## src/rtl/alu_writeback_pkg.sv

```systemverilog
// Shared definitions for the ALU writeback stage: FSM encoding, destination
// select values, flag bit positions and the default STATUS file address.
package alu_writeback_pkg;

   typedef enum logic [1:0] {
      WB_IDLE    = 2'd0,
      WB_EXEC    = 2'd1,
      WB_WRITE_F = 2'd2,
      WB_DONE    = 2'd3
   } wb_state_e;

   localparam logic       WB_DEST_W = 1'b0;
   localparam logic       WB_DEST_F = 1'b1;

   localparam logic [4:0] WB_STATUS_ADDR = 5'h03;

   localparam int FLAG_Z  = 2;
   localparam int FLAG_DC = 1;
   localparam int FLAG_C  = 0;

endpackage

```

## src/rtl/alu_writeback_status_merge.sv

```systemverilog
// Combinational next-flag select: a STATUS-address file write overrides the
// ALU flags, which in turn override holding the current flags.
module wb_status_merge #(
   parameter int STATUS_WIDTH = 3
) (
   input  logic [STATUS_WIDTH-1:0] holdFlags,
   input  logic [STATUS_WIDTH-1:0] aluFlags,
   input  logic                    aluFlagsEn,
   input  logic [STATUS_WIDTH-1:0] ovrFlags,
   input  logic                    ovrEn,
   output logic [STATUS_WIDTH-1:0] nextFlags
);

   always_comb begin
      nextFlags = holdFlags;
      if (ovrEn) begin
         nextFlags = ovrFlags;
      end else if (aluFlagsEn) begin
         nextFlags = aluFlags;
      end
   end

endmodule

```

## src/rtl/alu_writeback.sv

```systemverilog
// ALU writeback stage: commits a captured ALU result to W or to the register
// file, owns W and the {Z,DC,C} flags, and raises the DECFSZ/INCFSZ skip pulse.
// Optional build macro WB_BYPASS_EN forwards pending W/flags during EXEC.
module alu_writeback
   import alu_writeback_pkg::*;
#(
   parameter int                    DATA_WIDTH   = 8,
   parameter int                    STATUS_WIDTH = 3,
   parameter int                    ADDR_WIDTH   = 5,
   parameter logic [ADDR_WIDTH-1:0] STATUS_ADDR  = ADDR_WIDTH'(WB_STATUS_ADDR)
) (
   input  logic                    clk,
   input  logic                    rst_n,
   input  logic                    wbStart,
   input  logic                    wbDest,
   input  logic [ADDR_WIDTH-1:0]   fAddrIn,
   input  logic [DATA_WIDTH-1:0]   aluResultIn,
   input  logic [STATUS_WIDTH-1:0] aluStatusIn,
   input  logic                    statusWrEn,
   input  logic                    skipTest,
   input  logic                    fileWrAck,
   output logic [DATA_WIDTH-1:0]   wOut,
   output logic [STATUS_WIDTH-1:0] statusOut,
   output logic                    fileWrEn,
   output logic [ADDR_WIDTH-1:0]   fileWrAddr,
   output logic [DATA_WIDTH-1:0]   fileWrData,
   output logic                    skipOut,
   output logic                    wbBusy,
   output logic                    wbDone
);

   wb_state_e               state_q, state_d;
   logic                    capDest_q;
   logic [ADDR_WIDTH-1:0]   capAddr_q;
   logic [DATA_WIDTH-1:0]   capResult_q;
   logic [STATUS_WIDTH-1:0] capFlags_q;
   logic                    capFlagsEn_q;
   logic                    capSkip_q;

   logic [DATA_WIDTH-1:0]   w_q, w_d;
   logic [STATUS_WIDTH-1:0] status_q, status_d;
   logic [STATUS_WIDTH-1:0] mergedFlags;
   logic                    commit;
   logic                    statusOvr;

   // Capture registers load only on an accepted request; they need no reset
   // because every output derived from them is gated by the FSM state.
   always_ff @(posedge clk) begin
      if (state_q == WB_IDLE && wbStart) begin
         capDest_q    <= wbDest;
         capAddr_q    <= fAddrIn;
         capResult_q  <= aluResultIn;
         capFlags_q   <= aluStatusIn;
         capFlagsEn_q <= statusWrEn;
         capSkip_q    <= skipTest;
      end
   end

   assign statusOvr = (capDest_q == WB_DEST_F) && (capAddr_q == STATUS_ADDR);

   wb_status_merge #(
      .STATUS_WIDTH(STATUS_WIDTH)
   ) u_status_merge (
      .holdFlags (status_q),
      .aluFlags  (capFlags_q),
      .aluFlagsEn(capFlagsEn_q),
      .ovrFlags  (capResult_q[STATUS_WIDTH-1:0]),
      .ovrEn     (statusOvr),
      .nextFlags (mergedFlags)
   );

   always_comb begin
      state_d = state_q;
      w_d     = w_q;
      commit  = 1'b0;
      unique case (state_q)
         WB_IDLE: begin
            if (wbStart) state_d = WB_EXEC;
         end
         WB_EXEC: begin
            if (capDest_q == WB_DEST_W) begin
               w_d     = capResult_q;
               commit  = 1'b1;
               state_d = WB_DONE;
            end else begin
               state_d = WB_WRITE_F;
            end
         end
         WB_WRITE_F: begin
            if (fileWrAck) begin
               commit  = 1'b1;
               state_d = WB_DONE;
            end
         end
         WB_DONE: begin
            state_d = WB_IDLE;
         end
         default: state_d = WB_IDLE;
      endcase
      status_d = commit ? mergedFlags : status_q;
   end

   always_ff @(posedge clk) begin
      if (!rst_n) begin
         state_q  <= WB_IDLE;
         w_q      <= '0;
         status_q <= '0;
      end else begin
         state_q  <= state_d;
         w_q      <= w_d;
         status_q <= status_d;
      end
   end

   assign fileWrEn   = (state_q == WB_WRITE_F);
   assign fileWrAddr = fileWrEn ? capAddr_q : '0;
   assign fileWrData = fileWrEn ? capResult_q : '0;
   assign wbDone     = (state_q == WB_DONE);
   assign skipOut    = wbDone && capSkip_q && (capResult_q == '0);
   assign wbBusy     = (state_q != WB_IDLE);

`ifdef WB_BYPASS_EN
   // W-destination commit is known during EXEC, so forward it a cycle early.
   assign wOut      = (state_q == WB_EXEC && capDest_q == WB_DEST_W) ? capResult_q : w_q;
   assign statusOut = (state_q == WB_EXEC && capDest_q == WB_DEST_W) ? mergedFlags : status_q;
`else
   assign wOut      = w_q;
   assign statusOut = status_q;
`endif

endmodule

```

## config.mk

```make
export PLATFORM = asap7
export DESIGN_NAME = alu_writeback
export DESIGN_NICKNAME = d
export VERILOG_FILES = /design/src/rtl/alu_writeback_pkg.sv /design/src/rtl/alu_writeback_status_merge.sv /design/src/rtl/alu_writeback.sv
export SDC_FILE = /design/constraint.sdc
export NUM_CORES = 1
export LEC_CHECK = 0
export BUFFER_PORTS_ARGS = -buffer_cell BUFx4_ASAP7_75t_R
export CAP_MARGIN = 20
export CORE_AREA = 1.5 1.5 8.2 8.4
export CORNER = WC
export CTS_CLUSTER_DIAMETER = 20
export DETAILED_ROUTE_END_ITERATION = 12
export DIE_AREA = 0 0 9.7 9.9
export PLACE_DENSITY = 0.84
export SYNTH_ARGS = -nofsm -noshare
export SYNTH_HDL_FRONTEND = slang
export SYNTH_SLANG_ARGS = --single-unit
```

## constraint.sdc

```tcl
# times in ps, capacitances in fF
create_clock -name clk -period 440 [get_ports clk]
set_clock_uncertainty 10 [all_clocks]
set_input_delay 44 -clock clk [delete_from_list [all_inputs] [get_ports clk]]
set_output_delay 44 -clock clk [all_outputs]
set_load 1 [all_outputs]
```

==> results of run 1 <==
==> registers in the layout (all words and copies together), names as in the netlist <==
name          cells
capAddr_q         5
capDest_q         1
wOut              8
capFlags_q        3
state_q           2
capSkip_q         1
capResult_q       8
statusOut         3
capFlagsEn_q      1
==> worst min path at each step <==
stage | start | endpoint | slack [ps]
2_1_floorplan | fAddrIn[4] | capAddr_q[4] | 47
3_3_place_gp | fAddrIn[0] | capAddr_q[0] | 84
3_5_place_dp | statusWrEn | capFlagsEn_q | 85
4_1_cts | rst_n | state_q[1] | 4
5_1_grt | rst_n | state_q[1] | 0.9
6_report | rst_n | state_q[1] | 8
==> final cells by class <==
type                    instances  area [um^2]
clock buffers                   8       0.9914
fillers                       242        15.19
inverters                      19       0.8602
multi-input cells             104        10.05
flip-flops and latches         32        9.346
well taps                      50        1.458
repair buffers                 74        6.940
==> routing by layer <==
metal  track usage, %  up-vias  share of wire (%)
M1                  -      686                  -
M2              11.48      833                 40
M3              11.06       80                 47
M4              2.465       34                6.9
M5              3.041        0                5.5
M6                  0        0                  0
M7                  0        -                  0
==> power by group through the flow <==
stage | logic, mW | registers, mW | clock network, mW
after floorplan | 0.0528 | 0.109 | 0
after global placement | 0.0613 | 0.112 | 0
after detailed placement | 0.0621 | 0.113 | 0
after CTS | 0.0646 | 0.110 | 0.0551
after global routing | 0.0692 | 0.111 | 0.0574
final | 0.0656 | 0.109 | 0.0546
==> Yosys cell counts (2+ instances only) <==
library cell  instances  area [um^2]
BUFx2                11       0.8019
INVx1                18       0.7873
NAND2x1              11       0.9623
AND3x1                5       0.4374
AND4x1                3       0.3062
OR3x1                 2       0.1750
OA211x2               8       0.9331
AND2x2                8       0.6998
AOI21x1               3       0.3499
BUFx6f                5       0.7290
NOR2x1               33        2.887
AND5x1                3       0.3499
AO21x1               21        1.837
AO221x2               3       0.4811
DFFHQNx1             32        9.331
BUFx12f               2       0.5249
==> cell families after synthesis <==
logic type | Yosys count
AOI/OAI and AO/OA | 37
and+or+nand+nor | 67
buffers and inverters | 38
DFF | 32
==> what timing repair did <==
item / in CTS / in global routing
setup endpoints to repair: 12 / 13
endpoints found under the hold margin: 19 / 0
gates resized for setup: 2 / 1
setup buffers: 0 / 2
hold buffers: 19 / 0
==> out/qor.csv, run 1 <==
metric,value,unit
finalSetupTns,0,ps
cts.path.max_buffers,2,
cpMostUsedCell,AND4x1,
syn_inst,174,
hold_violations,0,
hold_class,input port to flip-flop,
synth_ff_type,DFFHQNx1,
final_common_cell,BUFx4,
ir_worst_vdd,1.916,mV
drive_gt1_share,44.30,%
drv_slew,0,
cp_slowest_cell,DFFHQNx1,
dpl_cell_area,27.06,um^2
fp.dieArea,96.03,um^2
fin_ws,13.63,ps
final.hold.worst_slack,7.527,ps
drt_first_pass_iters,4,
synth_area,22.38,um^2
cts_tree,done,
p_sw_share,29.09,%
wl_m3,207,um
p_seq_share,47.7,%
gr-usage-all-layers,5.727,%
crit_chain,AND4x1 -> AND4x1 -> AND4x1 -> BUFx4,
wl_m2,174,um
synthXorXnorAreaFrac,0,%
r2r_cells,4,
yosysWarnings,1,
clk-insertion-delay-late,75,ps
synth_comb_area_leader,simple AND/OR/NAND/NOR gates,
synth-compound-area-share,17.46,%
worst_slew_pin_slew,113.9,ps
die_h,9.900,um
status,finished clean,
clk_transition_reported_paths,49,ps
critical_path.startpoint_type,flip-flop,
place_congestion,0.5130,
root_buffer,BUFx2,
critical_path.max_fanout,4,
max_freq,2345,MHz
critPathLaunch,capResult_q[4],
start_util,49.92,%
grt-ovfl-total,0,
syn-num-nets,197,
path_depth,4,
crit_arrival,372,ps
vias,1633,
critPathKind,flip-flop to output pin,
critPathCapture,skipOut,
grt_pass1_vias,1591,
setup_violations,0,
relSlewSlack,64.39,%
wl_m4,30,um
pwr-share-clk,23.8,%
min_period,426.4,ps
io_pins,51,
layout_common_cells,"BUFx4 (50), NOR2x1 (33), DFFHQNx1 (31)",
holdPathStages,2,
routed_wirelength,437,um
pre_cts_slack,70.95,ps
crit_family,simple AND/OR/NAND/NOR gates,
rr_endpoint,statusOut[0],
ys_types,22,
power.internal,162.4,uW
cp_slowest_stage_delay,111,ps
ys_async_sr_fraction,0,%
ant_nets,0,
n_antenna_cell,0,
drv_cap,0,
cp.required,386,ps
ys_ff_latch,32,
port_buffers,50,
layout.nets,259,
area_delta_synth_final,32.44,%
switching_power,66.79,uW
avgViaCountPerCell,5.690,
final_area,29.64,um^2
grt_pass1_wl,714,um
drt_iter0_drc,37,
seq_area_frac_synth,41.69,%
r2r_slack,64,ps
pwr-share-comb,28.6,%
worst_setup_path_end_kind,output pin,
fin_util,66.11,%
p_leak,412.9,nW
drc,0,
grt_max_degree,39,
synth-simple-area-share,27.43,%
place_hpwl,331,um
synthAdderAreaFrac,0,%
power,229.6,uW
timing.final.crit_share,96.90,%
rsz0062_at_grt,false,
layoutNonFillerInstCount,287,
r2r_start,capAddr_q[3],
coreArea,44.83,um^2
htreeDepth,2,
wl_per_cell,1.523,um
dp.cells,258,
cts_sinks,32,
crit_buf_inv,1,
pwr_density_cell,7746,nW/um^2
syn_avg_cell_area,0.1286,um^2
num_rows,25,
cts_inserted_buffers,5,
fp.dieW,9.700,um
(Power assumes the default switching activity.)
==> inputs of run 2 (changes only) <==
==> constraint.sdc (replaced) <==
# times in ps, capacitances in fF
create_clock -name clk -period 405 [get_ports clk]
set_clock_uncertainty 10 [all_clocks]
set_input_delay 40.5 -clock clk [delete_from_list [all_inputs] [get_ports clk]]
set_output_delay 40.5 -clock clk [all_outputs]
set_load 1 [all_outputs]
==> out/qor.csv, run 2 (same netlist as run 1, synthesis figures left out) <==
metric,value,unit,change
status,finished clean,,
rsz0062_at_grt,true,,
num_rows,25,,unchanged
cts_sinks,32,,unchanged
htreeDepth,2,,unchanged
finalSetupTns,0,ps,unchanged
hold_class,input port to flip-flop,,
setup_violations,0,,unchanged
drv_cap,0,,unchanged
n_antenna_cell,0,,unchanged
relSlewSlack,66.39,%,+2.0 points
timing.final.crit_share,99.41,%,
area_delta_synth_final,36.22,%,
cts.path.max_buffers,2,,unchanged
max_freq,2484,MHz,
clk_transition_reported_paths,48,ps,about the same
avgViaCountPerCell,5.488,,-3.5%
fp.dieW,9.700,um,unchanged
power,255.9,uW,+11%
wl_per_cell,1.498,um,-1.6%
die_h,9.900,um,unchanged
root_buffer,BUFx2,,
ir_worst_vdd,1.934,mV,+0.95%
worst_setup_path_end_kind,output pin,,
drt_iter0_drc,29,,-22%
grt_pass1_wl,713,um,-0.14%
grt-ovfl-total,0,,unchanged
coreArea,44.83,um^2,unchanged
drive_gt1_share,46.96,%,+2.7 points
drc,0,,unchanged
routed_wirelength,445,um,+1.8%
grt_max_degree,39,,unchanged
worst_slew_pin_slew,107.6,ps,-6.376 ps
critPathLaunch,capSkip_q,,
hold_violations,0,,unchanged
critPathKind,flip-flop to output pin,,
min_period,402.6,ps,
fp.dieArea,96.03,um^2,unchanged
hold_start,rst_n,,
crit_arrival,352,ps,-20 ps
r2r_start,capAddr_q[4],,
place_congestion,0.5123,,-0.14%
cts_inserted_buffers,5,,unchanged
ant_nets,0,,unchanged
drt_first_pass_iters,2,,-2
fillers,223,,-7.9%
clk-insertion-delay-late,76,ps,about the same
pwr_density_cell,8395,nW/um^2,+8.4%
grt_pass1_vias,1603,,+0.75%
drv_slew,0,,unchanged
io_pins,51,,unchanged
vias,1630,,-0.18%
p_leak,425.3,nW,+3.0%
cts_tree,done,,
layout.nets,269,,+3.9%
critical_path.startpoint_type,flip-flop,,
multiInputGateArea,10.10,um^2,+0.58%
final_common_cell,BUFx4,,
cp.required,355,ps,-32 ps
start_util,49.92,%,unchanged
place_hpwl,321,um,-3.0%
gr-usage-all-layers,5.764,%,+0.037 points
critical_path.max_fanout,2,,-2
layout_common_cells,"BUFx4 (49), BUFx2 (37), NOR2x1 (33)",,
seq_area,9.346,um^2,unchanged
port_buffers,50,,unchanged
==> run 2: path summary, 6_finish.rpt <==
| kind | endpoint | slack [ps] | cells after the start |
|---|---|---|---|
| max | skipOut | 2 | 5 |
| min | state_q[0] | 4 | 2 |
| max reg2reg | statusOut[0] | 33 | 4 |
| min reg2reg | capFlags_q[0] | 103 | 2 |
==> run 2: final cells by class <==
| cell class | instances | area share [%] |
|---|---|---|
| Multi-Input combinational cell | 104 | 33.14 |
| Sequential cell | 32 | 30.66 |
| Timing Repair Buffer | 84 | 25.35 |
| Tap cell | 50 | 4.782 |
| Clock buffer | 8 | 3.252 |
| Inverter | 19 | 2.822 |
==> run 2: where the power goes <==
part / internal, mW / switching [mW]
clock: 0.0345 / 0.0246
combinational: 0.0461 / 0.0357
sequential: 0.100 / 0.0141
total: 0.181 / 0.0744
==> run 2: through the flow <==
| stage | util [%] | hold slack [ps] | worst slack (ps) | cell area [um^2] | instances |
|---|---|---|---|---|---|
| after floorplan | - | 43.22 | 60.57 | 22.38 | 174 |
| after global placement | 61.04 | 80.73 | 53.75 | 27.37 | 262 |
| after detailed placement | 61.04 | 81.11 | 43.58 | 27.37 | 262 |
| after CTS | 67.61 | 2.928 | 0.2330 | 30.31 | 296 |
| after global routing | 68.00 | 0.6640 | -10.88 | 30.49 | 297 |
| final | 68.00 | 3.982 | 2.398 | 30.49 | 297 |
==> run 2: critical path, stage by stage (launching register included) <==
cell	delay (ps)
DFFHQNx1	91
INVx1	20
AND4x1	42
AND4x1	46
AND4x1	49
BUFx4f	29
==> run 2: timing repair <==
action,4_1_cts,5_1_grt
endpoints found under the setup margin,13,13
hold buffers,19,0
gates resized for setup,4,3
setup buffers,7,1
endpoints found under the hold margin,19,0
==> run 2: layer usage <==
| metal | vias up | routed length [um] | global-route usage [%] |
|---|---|---|---|
| M7 | - | 0 | 0 |
| M6 | 0 | 0 | 0 |
| M5 | 0 | 38 | 3.736 |
| M4 | 35 | 35 | 2.547 |
| M3 | 82 | 198 | 10.64 |
| M2 | 807 | 172 | 11.48 |
| M1 | 706 | - | - |
